$ cat config.mk
export PLATFORM = ihp-sg13g2
export DESIGN_NAME = blur_frame_ctrl_flat
export DESIGN_NICKNAME = d
export VERILOG_FILES = /design/src/rtl/blur_pkg.sv /design/src/rtl/blur_frame_ctrl_if.sv /design/src/rtl/blur_addr_gen.sv /design/src/rtl/blur_frame_ctrl.sv /design/src/flat_wrapper.sv
export SDC_FILE = /design/constraint.sdc
export NUM_CORES = 1
export LEC_CHECK = 0
export ABC_AREA = 1
export BUFFER_PORTS_ARGS = -buffer_cell sg13g2_buf_2
export CORE_UTILIZATION = 60
export DETAILED_ROUTE_END_ITERATION = 12
export GPL_TIMING_DRIVEN = 0
export PLACE_DENSITY = 0.92
export RECOVER_POWER = 100
export SKIP_LAST_GASP = 1
export SYNTH_ARGS = -nofsm -noshare
export SYNTH_HDL_FRONTEND = slang
export SYNTH_SLANG_ARGS = --single-unit
$ cat constraint.sdc
create_clock -name clk -period 3.2 [get_ports clk]
set_clock_uncertainty 0.05 [all_clocks]
set_input_delay 0.32 -clock clk [delete_from_list [all_inputs] [get_ports clk]]
set_output_delay 0.32 -clock clk [all_outputs]
set_load 0.05 [all_outputs]
$ cat src/rtl/blur_pkg.sv
// Shared types and constants for the 3x3 box-blur frame controller.
// The state list gains StClear only when BLUR_BORDER_CLEAR_EN is defined.
package blur_pkg;

    typedef enum logic [2:0] {
        StIdle,
`ifdef BLUR_BORDER_CLEAR_EN
        StClear,
`endif
        StLoad,
        StCalc,
        StOut,
        StDone
    } state_e;

    localparam int unsigned NumTaps = 9;

    // Row-major 3x3 neighbourhood, top-left first
    localparam int TapRow [NumTaps] = '{-1, -1, -1, 0, 0, 0, 1, 1, 1};
    localparam int TapCol [NumTaps] = '{-1, 0, 1, -1, 0, 1, -1, 0, 1};

    function automatic int unsigned pad_width(int unsigned w);
        return w + 2;
    endfunction

    function automatic int unsigned pad_size(int unsigned w, int unsigned h);
        return (w + 2) * (h + 2);
    endfunction

    function automatic int unsigned frame_beats(int unsigned w, int unsigned h);
        return w * h * 3;
    endfunction

    function automatic int tap_offset(logic [3:0] k, int unsigned w2);
        return TapRow[k] * int'(w2) + TapCol[k];
    endfunction

    function automatic logic [3:0] div9(logic [7:0] s);
        return 4'(s / 8'd9);
    endfunction

endpackage

$ cat src/rtl/blur_frame_ctrl_if.sv
// Pixel-in, padded-buffer and pixel-out signals of the blur controller.
// master = controller side, slave = stream source/sink and buffer side.
interface blur_frame_ctrl_if #(
    parameter int unsigned ADDR_W = 17
);
    logic              in_valid;
    logic              in_ready;
    logic [3:0]        data_in;

    logic              mem_wr_en;
    logic [1:0]        mem_wr_ch;
    logic [ADDR_W-1:0] mem_wr_addr;
    logic [3:0]        mem_wr_data;

    logic              mem_rd_en;
    logic [ADDR_W-1:0] mem_rd_addr;
    logic [11:0]       mem_rd_data;

    logic              out_valid;
    logic              out_ready;
    logic [3:0]        data_out_R;
    logic [3:0]        data_out_G;
    logic [3:0]        data_out_B;

    modport master (
        input  in_valid, data_in, mem_rd_data, out_ready,
        output in_ready, mem_wr_en, mem_wr_ch, mem_wr_addr, mem_wr_data,
        output mem_rd_en, mem_rd_addr, out_valid, data_out_R, data_out_G, data_out_B
    );

    modport slave (
        output in_valid, data_in, mem_rd_data, out_ready,
        input  in_ready, mem_wr_en, mem_wr_ch, mem_wr_addr, mem_wr_data,
        input  mem_rd_en, mem_rd_addr, out_valid, data_out_R, data_out_G, data_out_B
    );
endinterface

$ cat src/rtl/blur_addr_gen.sv
// Padded-buffer pointer: walks interior pixels skipping the 2-wide border,
// and forms the 3x3 tap address around the current pointer.
module blur_addr_gen
    import blur_pkg::*;
#(
    parameter int unsigned Width  = 400,
    parameter int unsigned ADDR_W = 17
) (
    input  logic              clk,
    input  logic              reset,
    input  logic              init,
    input  logic              step,
    input  logic [3:0]        tap,
    output logic [ADDR_W-1:0] ptr,
    output logic [ADDR_W-1:0] tap_addr
);
    localparam int unsigned     ColW      = (Width > 1) ? $clog2(Width) : 1;
    localparam logic [ADDR_W-1:0] FirstAddr = ADDR_W'(Width + 3);

    logic [ColW-1:0]   col_q;
    logic [ADDR_W-1:0] ptr_q;
    logic [3:0]        tap_sel;

    always_ff @(posedge clk) begin
        if (reset) begin
            ptr_q <= '0;
            col_q <= '0;
        end else if (init) begin
            ptr_q <= FirstAddr;
            col_q <= '0;
        end else if (step) begin
            if (col_q == ColW'(Width - 1)) begin
                ptr_q <= ptr_q + ADDR_W'(3);
                col_q <= '0;
            end else begin
                ptr_q <= ptr_q + ADDR_W'(1);
                col_q <= col_q + ColW'(1);
            end
        end
    end

    // Out-of-range tap indices fall back to the centre
    always_comb begin
        tap_sel  = (tap < 4'd9) ? tap : 4'd4;
        tap_addr = ptr_q + ADDR_W'(tap_offset(tap_sel, pad_width(Width)));
    end

    assign ptr = ptr_q;

endmodule

$ cat src/rtl/blur_frame_ctrl.sv
// 3x3 box-blur frame controller: loads a padded RGB buffer, then reads nine
// taps per pixel and streams floor(sum/9). Option: BLUR_BORDER_CLEAR_EN.
module blur_frame_ctrl
    import blur_pkg::*;
#(
    parameter int unsigned Width  = 400,
    parameter int unsigned Height = 300,
    parameter int unsigned ADDR_W = 17
) (
    input  logic              clk,
    input  logic              reset,
    input  logic              start,
    blur_frame_ctrl_if.master bus,
    output logic              busy,
    output logic              frame_done
);
    localparam int unsigned NumPix     = Width * Height;
    localparam int unsigned FrameBeats = frame_beats(Width, Height);
    localparam int unsigned BeatCntW   = $clog2(FrameBeats + 1);
    localparam int unsigned PixW       = $clog2(NumPix + 1);
`ifdef BLUR_BORDER_CLEAR_EN
    localparam int unsigned PadSize    = pad_size(Width, Height);
    logic [ADDR_W-1:0] clr_q;
`endif

    state_e state_q, state_d;

    logic [1:0]          ch_q;
    logic [BeatCntW-1:0] beat_q;
    logic [PixW-1:0]     pix_q;
    logic [3:0]          tap_q;
    logic [7:0]          sum_r_q, sum_g_q, sum_b_q;
    logic [3:0]          out_r_q, out_g_q, out_b_q;

    logic accept, last_beat, handshake, last_pix, rd_en, ag_init, ag_step;
    logic [ADDR_W-1:0] wr_ptr, tap_addr;

    blur_addr_gen #(
        .Width  (Width),
        .ADDR_W (ADDR_W)
    ) u_addr_gen (
        .clk      (clk),
        .reset    (reset),
        .init     (ag_init),
        .step     (ag_step),
        .tap      (tap_q),
        .ptr      (wr_ptr),
        .tap_addr (tap_addr)
    );

    assign accept    = (state_q == StLoad) && bus.in_valid;
    assign last_beat = accept && (beat_q == BeatCntW'(FrameBeats - 1));
    assign handshake = (state_q == StOut) && bus.out_ready;
    assign last_pix  = (pix_q == PixW'(NumPix - 1));
    // Taps 0..8 issue reads; 9 collects the last return, 10 registers the result
    assign rd_en     = (state_q == StCalc) && (tap_q < 4'd9);

    always_comb begin
        state_d = state_q;
        ag_init = 1'b0;
        ag_step = 1'b0;
        unique case (state_q)
            StIdle: begin
                if (start) begin
`ifdef BLUR_BORDER_CLEAR_EN
                    state_d = StClear;
`else
                    state_d = StLoad;
                    ag_init = 1'b1;
`endif
                end
            end
`ifdef BLUR_BORDER_CLEAR_EN
            StClear: begin
                if (clr_q == ADDR_W'(PadSize - 1)) begin
                    state_d = StLoad;
                    ag_init = 1'b1;
                end
            end
`endif
            StLoad: begin
                ag_step = accept && (ch_q == 2'd2);
                // Pointer is reused as the CALC centre, so rewind it here
                if (last_beat) begin
                    state_d = StCalc;
                    ag_init = 1'b1;
                end
            end
            StCalc: begin
                if (tap_q == 4'd10) state_d = StOut;
            end
            StOut: begin
                if (handshake) begin
                    ag_step = 1'b1;
                    state_d = last_pix ? StDone : StCalc;
                end
            end
            StDone:  state_d = StIdle;
            default: state_d = StIdle;
        endcase
    end

    always_comb begin
        bus.in_ready    = (state_q == StLoad);
        bus.mem_wr_en   = accept;
        bus.mem_wr_ch   = accept ? ch_q : 2'd0;
        bus.mem_wr_addr = accept ? wr_ptr : '0;
        bus.mem_wr_data = accept ? bus.data_in : 4'd0;
`ifdef BLUR_BORDER_CLEAR_EN
        if (state_q == StClear) begin
            bus.mem_wr_en   = 1'b1;
            bus.mem_wr_ch   = 2'd3;
            bus.mem_wr_addr = clr_q;
            bus.mem_wr_data = 4'd0;
        end
`endif
        bus.mem_rd_en   = rd_en;
        bus.mem_rd_addr = rd_en ? tap_addr : '0;
        bus.out_valid   = (state_q == StOut);
        bus.data_out_R  = out_r_q;
        bus.data_out_G  = out_g_q;
        bus.data_out_B  = out_b_q;
        busy            = (state_q != StIdle);
        frame_done      = (state_q == StDone);
    end

    always_ff @(posedge clk) begin
        if (reset) state_q <= StIdle;
        else       state_q <= state_d;
    end

    always_ff @(posedge clk) begin
        if (reset) begin
            ch_q    <= '0;
            beat_q  <= '0;
            pix_q   <= '0;
            tap_q   <= '0;
            sum_r_q <= '0;
            sum_g_q <= '0;
            sum_b_q <= '0;
            out_r_q <= '0;
            out_g_q <= '0;
            out_b_q <= '0;
`ifdef BLUR_BORDER_CLEAR_EN
            clr_q   <= '0;
`endif
        end else begin
            if (state_q == StIdle) begin
                ch_q   <= '0;
                beat_q <= '0;
                pix_q  <= '0;
                tap_q  <= '0;
`ifdef BLUR_BORDER_CLEAR_EN
                clr_q  <= '0;
`endif
            end
`ifdef BLUR_BORDER_CLEAR_EN
            if (state_q == StClear) clr_q <= clr_q + ADDR_W'(1);
`endif
            if (accept) begin
                ch_q   <= (ch_q == 2'd2) ? 2'd0 : ch_q + 2'd1;
                beat_q <= beat_q + BeatCntW'(1);
            end
            if (state_q == StCalc) begin
                if (tap_q == 4'd10) begin
                    tap_q   <= '0;
                    out_r_q <= div9(sum_r_q);
                    out_g_q <= div9(sum_g_q);
                    out_b_q <= div9(sum_b_q);
                end else begin
                    tap_q <= tap_q + 4'd1;
                end
                // Read data lags the tap counter by one cycle
                if (tap_q == 4'd0) begin
                    sum_r_q <= '0;
                    sum_g_q <= '0;
                    sum_b_q <= '0;
                end else if (tap_q <= 4'd9) begin
                    sum_r_q <= sum_r_q + {4'd0, bus.mem_rd_data[11:8]};
                    sum_g_q <= sum_g_q + {4'd0, bus.mem_rd_data[7:4]};
                    sum_b_q <= sum_b_q + {4'd0, bus.mem_rd_data[3:0]};
                end
            end
            if (handshake) pix_q <= pix_q + PixW'(1);
        end
    end

endmodule

$ cat src/flat_wrapper.sv
// flat-port wrapper written by rule: the top's interface ports become plain ports
module blur_frame_ctrl_flat import blur_pkg::*;
#(
    parameter int unsigned Width  = 400,
    parameter int unsigned Height = 300,
    parameter int unsigned ADDR_W = 17
)
  (clk, reset, start, busy, frame_done, bus_in_valid, bus_data_in, bus_mem_rd_data, bus_out_ready, bus_in_ready, bus_mem_wr_en, bus_mem_wr_ch, bus_mem_wr_addr, bus_mem_wr_data, bus_mem_rd_en, bus_mem_rd_addr, bus_out_valid, bus_data_out_R, bus_data_out_G, bus_data_out_B);
  blur_frame_ctrl_if #(.ADDR_W(ADDR_W)) bus_i ();
  input  logic clk;
  input  logic reset;
  input  logic start;
  output logic busy;
  output logic frame_done;
  input wire logic [$bits(bus_i.in_valid)-1:0] bus_in_valid;
  input wire logic [$bits(bus_i.data_in)-1:0] bus_data_in;
  input wire logic [$bits(bus_i.mem_rd_data)-1:0] bus_mem_rd_data;
  input wire logic [$bits(bus_i.out_ready)-1:0] bus_out_ready;
  output wire logic [$bits(bus_i.in_ready)-1:0] bus_in_ready;
  output wire logic [$bits(bus_i.mem_wr_en)-1:0] bus_mem_wr_en;
  output wire logic [$bits(bus_i.mem_wr_ch)-1:0] bus_mem_wr_ch;
  output wire logic [$bits(bus_i.mem_wr_addr)-1:0] bus_mem_wr_addr;
  output wire logic [$bits(bus_i.mem_wr_data)-1:0] bus_mem_wr_data;
  output wire logic [$bits(bus_i.mem_rd_en)-1:0] bus_mem_rd_en;
  output wire logic [$bits(bus_i.mem_rd_addr)-1:0] bus_mem_rd_addr;
  output wire logic [$bits(bus_i.out_valid)-1:0] bus_out_valid;
  output wire logic [$bits(bus_i.data_out_R)-1:0] bus_data_out_R;
  output wire logic [$bits(bus_i.data_out_G)-1:0] bus_data_out_G;
  output wire logic [$bits(bus_i.data_out_B)-1:0] bus_data_out_B;
  assign bus_i.in_valid = bus_in_valid;
  assign bus_i.data_in = bus_data_in;
  assign bus_i.mem_rd_data = bus_mem_rd_data;
  assign bus_i.out_ready = bus_out_ready;
  assign bus_in_ready = bus_i.in_ready;
  assign bus_mem_wr_en = bus_i.mem_wr_en;
  assign bus_mem_wr_ch = bus_i.mem_wr_ch;
  assign bus_mem_wr_addr = bus_i.mem_wr_addr;
  assign bus_mem_wr_data = bus_i.mem_wr_data;
  assign bus_mem_rd_en = bus_i.mem_rd_en;
  assign bus_mem_rd_addr = bus_i.mem_rd_addr;
  assign bus_out_valid = bus_i.out_valid;
  assign bus_data_out_R = bus_i.data_out_R;
  assign bus_data_out_G = bus_i.data_out_G;
  assign bus_data_out_B = bus_i.data_out_B;
  blur_frame_ctrl #(.Width(Width), .Height(Height), .ADDR_W(ADDR_W)) u_core (.clk(clk), .reset(reset), .start(start), .bus(bus_i), .busy(busy), .frame_done(frame_done));
endmodule
==> flow_summary.json, run 1 <==
{
  "core_area_mm2": 0.02194,
  "p_int_mw": 3.097,
  "wl_per_cell_um": 20.49,
  "p_leak_nw": 462.0,
  "syn_to_final_growth_pct": 18.11,
  "cts.clk_slew.worst_paths_ps": 30,
  "cp-end-kind": "output pin",
  "finalNonFillerCells": 1313,
  "sw_frac_of_total_pct": 31.01,
  "clk_path_buf_depth": 2,
  "tightest_slew_ps": 454.5,
  "grt_start_max_net_pins": 17,
  "drive_above_1_share_pct": 6.321,
  "final_util_pct": 71.79,
  "clk_latency_ps": 300,
  "first_global_vias": 7037,
  "place_inst": 1279,
  "crit_end": "bus_mem_rd_addr[15]",
  "power_switching_mw": 1.392,
  "cts-root-buf": "buf_8",
  "place_congestion": 0.5001,
  "die_h_um": 184.1,
  "cp.arrival_ps": 2650,
  "cp_common_cell": "nand2_2",
  "p_comb_share_pct": 32.0,
  "relSlewSlack_pct": 81.87,
  "layout.nets": 1331,
  "vias_per_cell": 5.717,
  "grt_util_all_layers_pct": 10.72,
  "die_width_um": 184.1,
  "pwr-share-seq_pct": 42.5,
  "numCtsBuffers": 17,
  "diodes": 0,
  "worst_hold_path_type": "in -> reg",
  "r2r_end": "u_core.u_addr_gen.ptr[16]$_SDFFE_PP0P_",
  "placementRows": 39,
  "finalHoldViolCount": 0,
  "crit_chain": "inv_2 -> nand2_2 -> a21oi_2 -> nand2_2 -> buf_1 -> xnor2_1 -> xor2_1 -> nand2_2 -> nand2_2 -> nand2_2 -> nand2_2 -> nand2_2 -> nand3_1 -> nand4_1 -> nand2_2 -> nand2_2 -> nand3_1 -> nand3_1 -> nand2_1 -> nand3_1 -> nand2_2 -> a21oi_1 -> nor2_1 -> buf_4",
  "worst-r2r-setup-slack_ps": 400,
  "rr_worst_depth": 19,
  "grt_antenna_before_repair": 0,
  "start_util_pct": 60.79,
  "critPathMaxFanout": 6,
  "dr.pass1.iters": 4,
  "drv_fanout": 1,
  "violations": "fanout limit",
  "cts_tree": "built",
  "period_minus_slack_ps": 3016,
  "critPathLaunch": "u_core.tap_q[0]$_SDFFE_PP0P_",
  "die-area_mm2": 0.03388,
  "taps": 0,
  "ys_seq_area_share_pct": 39.31,
  "finalCritPeriodShare_pct": 94.25,
  "hpwl_um": 21600,
  "synth_seq_cells": 107,
  "ios": 79,
  "slowest_delay_ps": 210,
  "h-tree-depth": 4,
  "slowest_stage": "dfrbpq_1",
  "fmax_mhz": 331.6,
  "num_vias": 7506,
  "status": "finished, violations left",
  "postRouteAntennaNets": 0,
  "drc": 0,
  "avgSynthCellArea_um2": 12.46,
  "netlist_area_mm2": 0.01333,
  "p_per_area_mw_per_mm2": 285.1,
  "drv_slew": 0,
  "final_cell_mix": "173 x inv_1, 160 x nand2_1, 132 x nor2_1",
  "final_common_cell": "inv_1",
  "synth_cell_type_count": 33,
  "port_buffers": 77,
  "p_clk_share_pct": 25.5,
  "clkSinkCount": 107,
  "crit_path_start_kind": "flip-flop",
  "crit-reg2reg-launch": "u_core.state_q[0]$_SDFFE_PP0P_",
  "pre_cts_ws_ps": 312.3,
  "gr-total-overflow": 0,
  "drt_wl_total_um": 26900,
  "yosysWarnings": 1,
  "irDropWorstVdd_mv": 5.479,
  "max_cap_violations": 0,
  "setup_violations": 0,
  "drt_iter0_drc": 535,
  "crit_cells": 24,
  "cp_top_family": "simple AND/OR/NAND/NOR gates",
  "required_ps": 2830,
  "critPathKind": "reg -> out",
  "grt_pass1_wl_um": 42720,
  "fin_ws_ps": 184.1,
  "crit_buf_inv": 3,
  "syn_inst": 1070
}
==> power by group through the flow <==
stage	registers (mW)	clock network [mW]	logic, mW
after global routing	1.91	1.21	1.58
after global placement	1.93	0	1.30
after detailed placement	1.93	0	1.39
after floorplan	1.92	0	1.04
final	1.91	1.14	1.44
after CTS	1.91	1.15	1.39
==> kinds of logic (layout without fill, tap and decap cells) <==
group | after synthesis | after routing | share of synthesized area (%)
AND/OR/NAND/NOR | 496 | 496 | 30.97
AO/OA/AOI/OAI | 216 | 216 | 15.85
buffers and inverters | 210 | 347 | 9.457
flip-flops | 107 | 107 | 39.31
XOR/XNOR | 40 | 40 | 4.354
other | 1 | 107 | 0.05443
==> cell type report <==
class / instances / area [µm²]
buffer: 36 / 303.0
clock buffer: 17 / 749.3
clock inverter: 5 / 27.22
fill: 1073 / 6187
inverter: 174 / 958.0
multi-input combinational: 752 / 6789
sequential: 107 / 5242
tie: 107 / 776.6
timing repair buffer: 115 / 903.6
==> state kept, by name, indices dropped and copies added (netlist names) <==
name	flops
u_core.bus.data_out_B	4
u_core.sum_b_q	8
u_core.pix_q	17
u_core.u_addr_gen.col_q	9
u_core.bus.data_out_R	4
u_core.u_addr_gen.ptr	17
u_core.sum_g_q	8
u_core.tap_q	4
u_core.state_q	3
u_core.bus.data_out_G	4
u_core.ch_q	2
u_core.beat_q	19
u_core.sum_r_q	8
==> worst register-to-register path, delay by kind of cell, from the launching register on <==
kind                   cells  stage delay, ps
AO/OA/AOI/OAI              1              70
flip-flops                 1             180
AND/OR/NAND/NOR           12            1650
buffers and inverters      6             730
==> Yosys cell counts <==
| cell | count | area, µm² |
|---|---|---|
| a21o_1 | 4 | 50.80 |
| a21oi_1 | 106 | 961.6 |
| a21oi_2 | 3 | 43.55 |
| a221oi_1 | 20 | 290.3 |
| a22oi_1 | 8 | 86.79 |
| and2_1 | 5 | 45.36 |
| and3_1 | 7 | 88.91 |
| and4_1 | 1 | 14.52 |
| buf_1 | 29 | 210.5 |
| buf_2 | 3 | 27.22 |
| buf_4 | 3 | 43.55 |
| buf_8 | 1 | 23.59 |
| dfrbpq_1 | 107 | 5242 |
| inv_1 | 169 | 919.9 |
| inv_2 | 5 | 36.29 |
| nand2_1 | 158 | 1147 |
| nand2_2 | 25 | 272.2 |
| nand2b_1 | 27 | 244.9 |
| nand2b_2 | 1 | 14.52 |
| nand3_1 | 40 | 362.9 |
| nand3b_1 | 3 | 38.10 |
| nand4_1 | 7 | 76.20 |
| nor2_1 | 127 | 921.7 |
| nor2_2 | 8 | 87.09 |
| nor2b_1 | 23 | 208.7 |
| nor3_1 | 50 | 453.6 |
| nor3_2 | 1 | 16.33 |
| nor4_1 | 11 | 119.8 |
| o21ai_1 | 75 | 680.4 |
| or2_1 | 2 | 18.14 |
| tiehi | 1 | 7.258 |
| xnor2_1 | 27 | 391.9 |
| xor2_1 | 13 | 188.7 |
==> worst min-delay path by stage <==
stage                                             from                                 endpoint  slack [ps]  depth (start not counted)
2_1_floorplan            u_core.pix_q[14]$_SDFFE_PP0P_            u_core.pix_q[14]$_SDFFE_PP0P_         210                          1
3_5_place_dp   u_core.u_addr_gen.col_q[8]$_SDFFE_PP0P_  u_core.u_addr_gen.col_q[8]$_SDFFE_PP0P_         230                          1
4_1_cts                             bus_mem_rd_data[4]           u_core.sum_g_q[0]$_SDFFE_PP0P_         170                          3
5_1_grt                             bus_mem_rd_data[4]           u_core.sum_g_q[0]$_SDFFE_PP0P_         150                          3
6_report                            bus_mem_rd_data[4]           u_core.sum_g_q[0]$_SDFFE_PP0P_         190                          3
3_3_place_gp             u_core.pix_q[14]$_SDFFE_PP0P_            u_core.pix_q[14]$_SDFFE_PP0P_         220                          1
==> layer usage <==
metal | routed length (µm) | vias to the layer above | GRT usage, %
Metal5 | 48 | - | 0
Metal4 | 1807 | 4 | 0.3709
Metal3 | 10410 | 295 | 14.66
Metal2 | 14640 | 3289 | 29.58
Metal1 | - | 3918 | -
==> stage by stage <==
stage	hold WS, ps	TNS, ps	cell area (µm²)	power [mW]
3_5_place_dp	232.3	0	14990	3.313
6_report	189.5	0	15750	4.489
5_1_grt	153.0	-132.0	15750	4.704
2_1_floorplan	209.4	0	14100	2.960
3_3_place_gp	222.3	0	14800	3.230
4_1_cts	170.3	0	15770	4.458
==> repair_timing <==
| action | 4_1_cts | 5_1_grt |
|---|---|---|
| resized for setup | 1 | 9 |
| cloned | 0 | 0 |
| endpoints found under the setup margin | 2 | 4 |
| setup buffers | 0 | 12 |
| pin swaps | 0 | 5 |
| hold buffers | 0 | 0 |
No activity file was read; power rests on OpenSTA's default activity.
==> inputs of run 2 (changes only) <==
ABC_CLOCK_PERIOD_IN_PS = 3200   (was not set)
BUFFER_PORTS_ARGS = not set   (was -buffer_cell sg13g2_buf_2)
CORE_MARGIN = 22   (was not set)
CORE_UTILIZATION = 64   (was 60)
DONT_BUFFER_PORTS = 1   (was not set)
==> flow_summary.json, run 2 (synthesized netlist as in run 1, its figures left out) <==
{
  "cp_top_family": "simple AND/OR/NAND/NOR gates",
  "grt_antenna_before_repair": 0,
  "drv_slew": 0,
  "timing.hold.ws_ps": 110.9,
  "regMostFlops": "u_core.beat_q",
  "p_per_area_mw_per_mm2": 292.1,
  "drc": 0,
  "p_leak_nw": 410.8,
  "status": "finished, violations left",
  "ctsHoldBuffers": 0,
  "cp-end-kind": "output pin",
  "largest_reg_flops": 19,
  "clkSinkCount": 107,
  "critPathMaxFanout": 7,
  "vias_per_cell": 5.935,
  "max_cap_violations": 0,
  "drt_wl_total_um": 26990,
  "clk_latency_ps": 300,
  "ios": 79,
  "layout.nets": 1258,
  "worst_hold_path_type": "in -> reg",
  "diodes": 0,
  "wl_metal4_um": 1941,
  "cp.arrival_ps": 2620,
  "setup_tns_ps": 0,
  "start_util_pct": 64.46,
  "power_mw": 4.459,
  "slowest_delay_ps": 190,
  "violations": "fanout limit",
  "crit_path_start_kind": "flip-flop",
  "clk_path_buf_depth": 2,
  "required_ps": 2830,
  "placementRows": 38,
  "metal3WireLength_um": 10590,
  "drv_fanout": 1,
  "finalNonFillerCells": 1240,
  "relSlewSlack_pct": 64.95,
  "slowest_stage": "dfrbpq_2",
  "cts_tree": "built",
  "fmax_mhz": 334.8,
  "period_minus_slack_ps": 2986,
  "h-tree-depth": 4,
  "die-area_mm2": 0.03547,
  "final_util_pct": 73.82,
  "rsz0062_at_grt": "yes",
  "die_h_um": 188.3,
  "critPathKind": "reg -> out",
  "crit_buf_inv": 3,
  "first_global_vias": 6844,
  "finalCritPeriodShare_pct": 93.33,
  "irDropWorstVdd_mv": 8.574,
  "place_congestion": 0.5326,
  "port_buffers": 0,
  "syn_to_final_growth_pct": 14.51,
  "numCtsBuffers": 17,
  "die_width_um": 188.3,
  "grt_pass1_wl_um": 42210,
  "setup_violations": 0,
  "gr-total-overflow": 0,
  "cp_common_cell": "nand2_2",
  "dr.pass1.iters": 4,
  "grt_util_all_layers_pct": 10.05,
  "grt_start_max_net_pins": 17,
  "taps": 0,
  "num_vias": 7360,
  "hpwl_um": 21320,
  "drive_above_1_share_pct": 6.774,
  "cts-root-buf": "buf_8",
  "drt_iter0_drc": 463,
  "finalHoldViolCount": 0,
  "wl_metal2_um": 14430,
  "final_common_cell": "inv_1",
  "tightest_slew_ps": 878.9,
  "place_inst": 1202,
  "wl_per_cell_um": 21.76,
  "final_cell_mix": "172 x inv_1, 154 x nand2_1, 125 x nor2_1",
  "core_area_mm2": 0.02068,
  "cts.clk_slew.worst_paths_ps": 30,
  "postRouteAntennaNets": 0,
  "top_layer_used": "Metal5"
}
-- run 2: cell count changes in the layout (fill, tap and decap cells not counted), moves of 2 or more --
| cell | change |
|---|---|
| a21oi_1 | -2 |
| a21oi_2 | +2 |
| buf_1 | -52 |
| buf_2 | -19 |
| buf_4 | -2 |
| nand2_1 | -6 |
| nand2_2 | +6 |
| nor2_1 | -7 |
| nor2_2 | +7 |
| nor3_1 | -5 |
| nor3_2 | +5 |
-- run 2: final cells by class --
| type | instances | area, µm² |
|---|---|---|
| tie | 107 | 776.6 |
| buffer | 36 | 313.9 |
| inverter | 174 | 959.8 |
| sequential | 107 | 5244 |
| clock buffer | 17 | 749.3 |
| multi-input combinational | 752 | 6884 |
| clock inverter | 5 | 27.22 |
| fill | 979 | 5416 |
| timing repair buffer | 42 | 313.9 |
-- run 2: final timing paths --
kind | startpoint | to | slack, ps | cells past startpoint
hold / removal | bus_mem_rd_data[8] | u_core.sum_r_q[0]$_SDFFE_PP0P_ | 110 | 2
hold reg to reg | u_core.pix_q[14]$_SDFFE_PP0P_ | u_core.pix_q[14]$_SDFFE_PP0P_ | 230 | 1
setup / recovery | u_core.tap_q[1]$_SDFFE_PP0P_ | bus_mem_rd_addr[16] | 210 | 30
setup reg to reg | u_core.state_q[0]$_SDFFE_PP0P_ | u_core.u_addr_gen.ptr[16]$_SDFFE_PP0P_ | 220 | 18
-- run 2: stage by stage --
step | instance area (µm²) | setup WS [ps]
finish | 15270 | 213.5
global route | 15270 | -30.91
CTS | 15100 | -24.08
detailed placement | 14290 | -354.6
global placement | 14100 | -116.7
floorplan | 14100 | 483.3
-- run 2: routing by layer --
metal	vias to the layer above	GRT usage [%]
Metal1	3775	-
Metal5	-	0
Metal3	299	14.21
Metal2	3282	26.82
Metal4	4	0.7915
-- run 2: power breakdown --
part           total (mW)  switching (mW)  internal [mW]
sequential           1.91          0.0310           1.88
clock                1.14           0.383          0.753
combinational        1.41           0.980          0.430
total                4.46            1.39           3.06
-- run 2: what timing repair did --
| item | in CTS | in global routing |
|---|---|---|
| endpoints found under the setup margin | 17 | 12 |
| hold endpoints to repair | 0 | 0 |
| setup buffers | 0 | 16 |
| gates resized for setup | 6 | 13 |
| pin swaps | 0 | 8 |
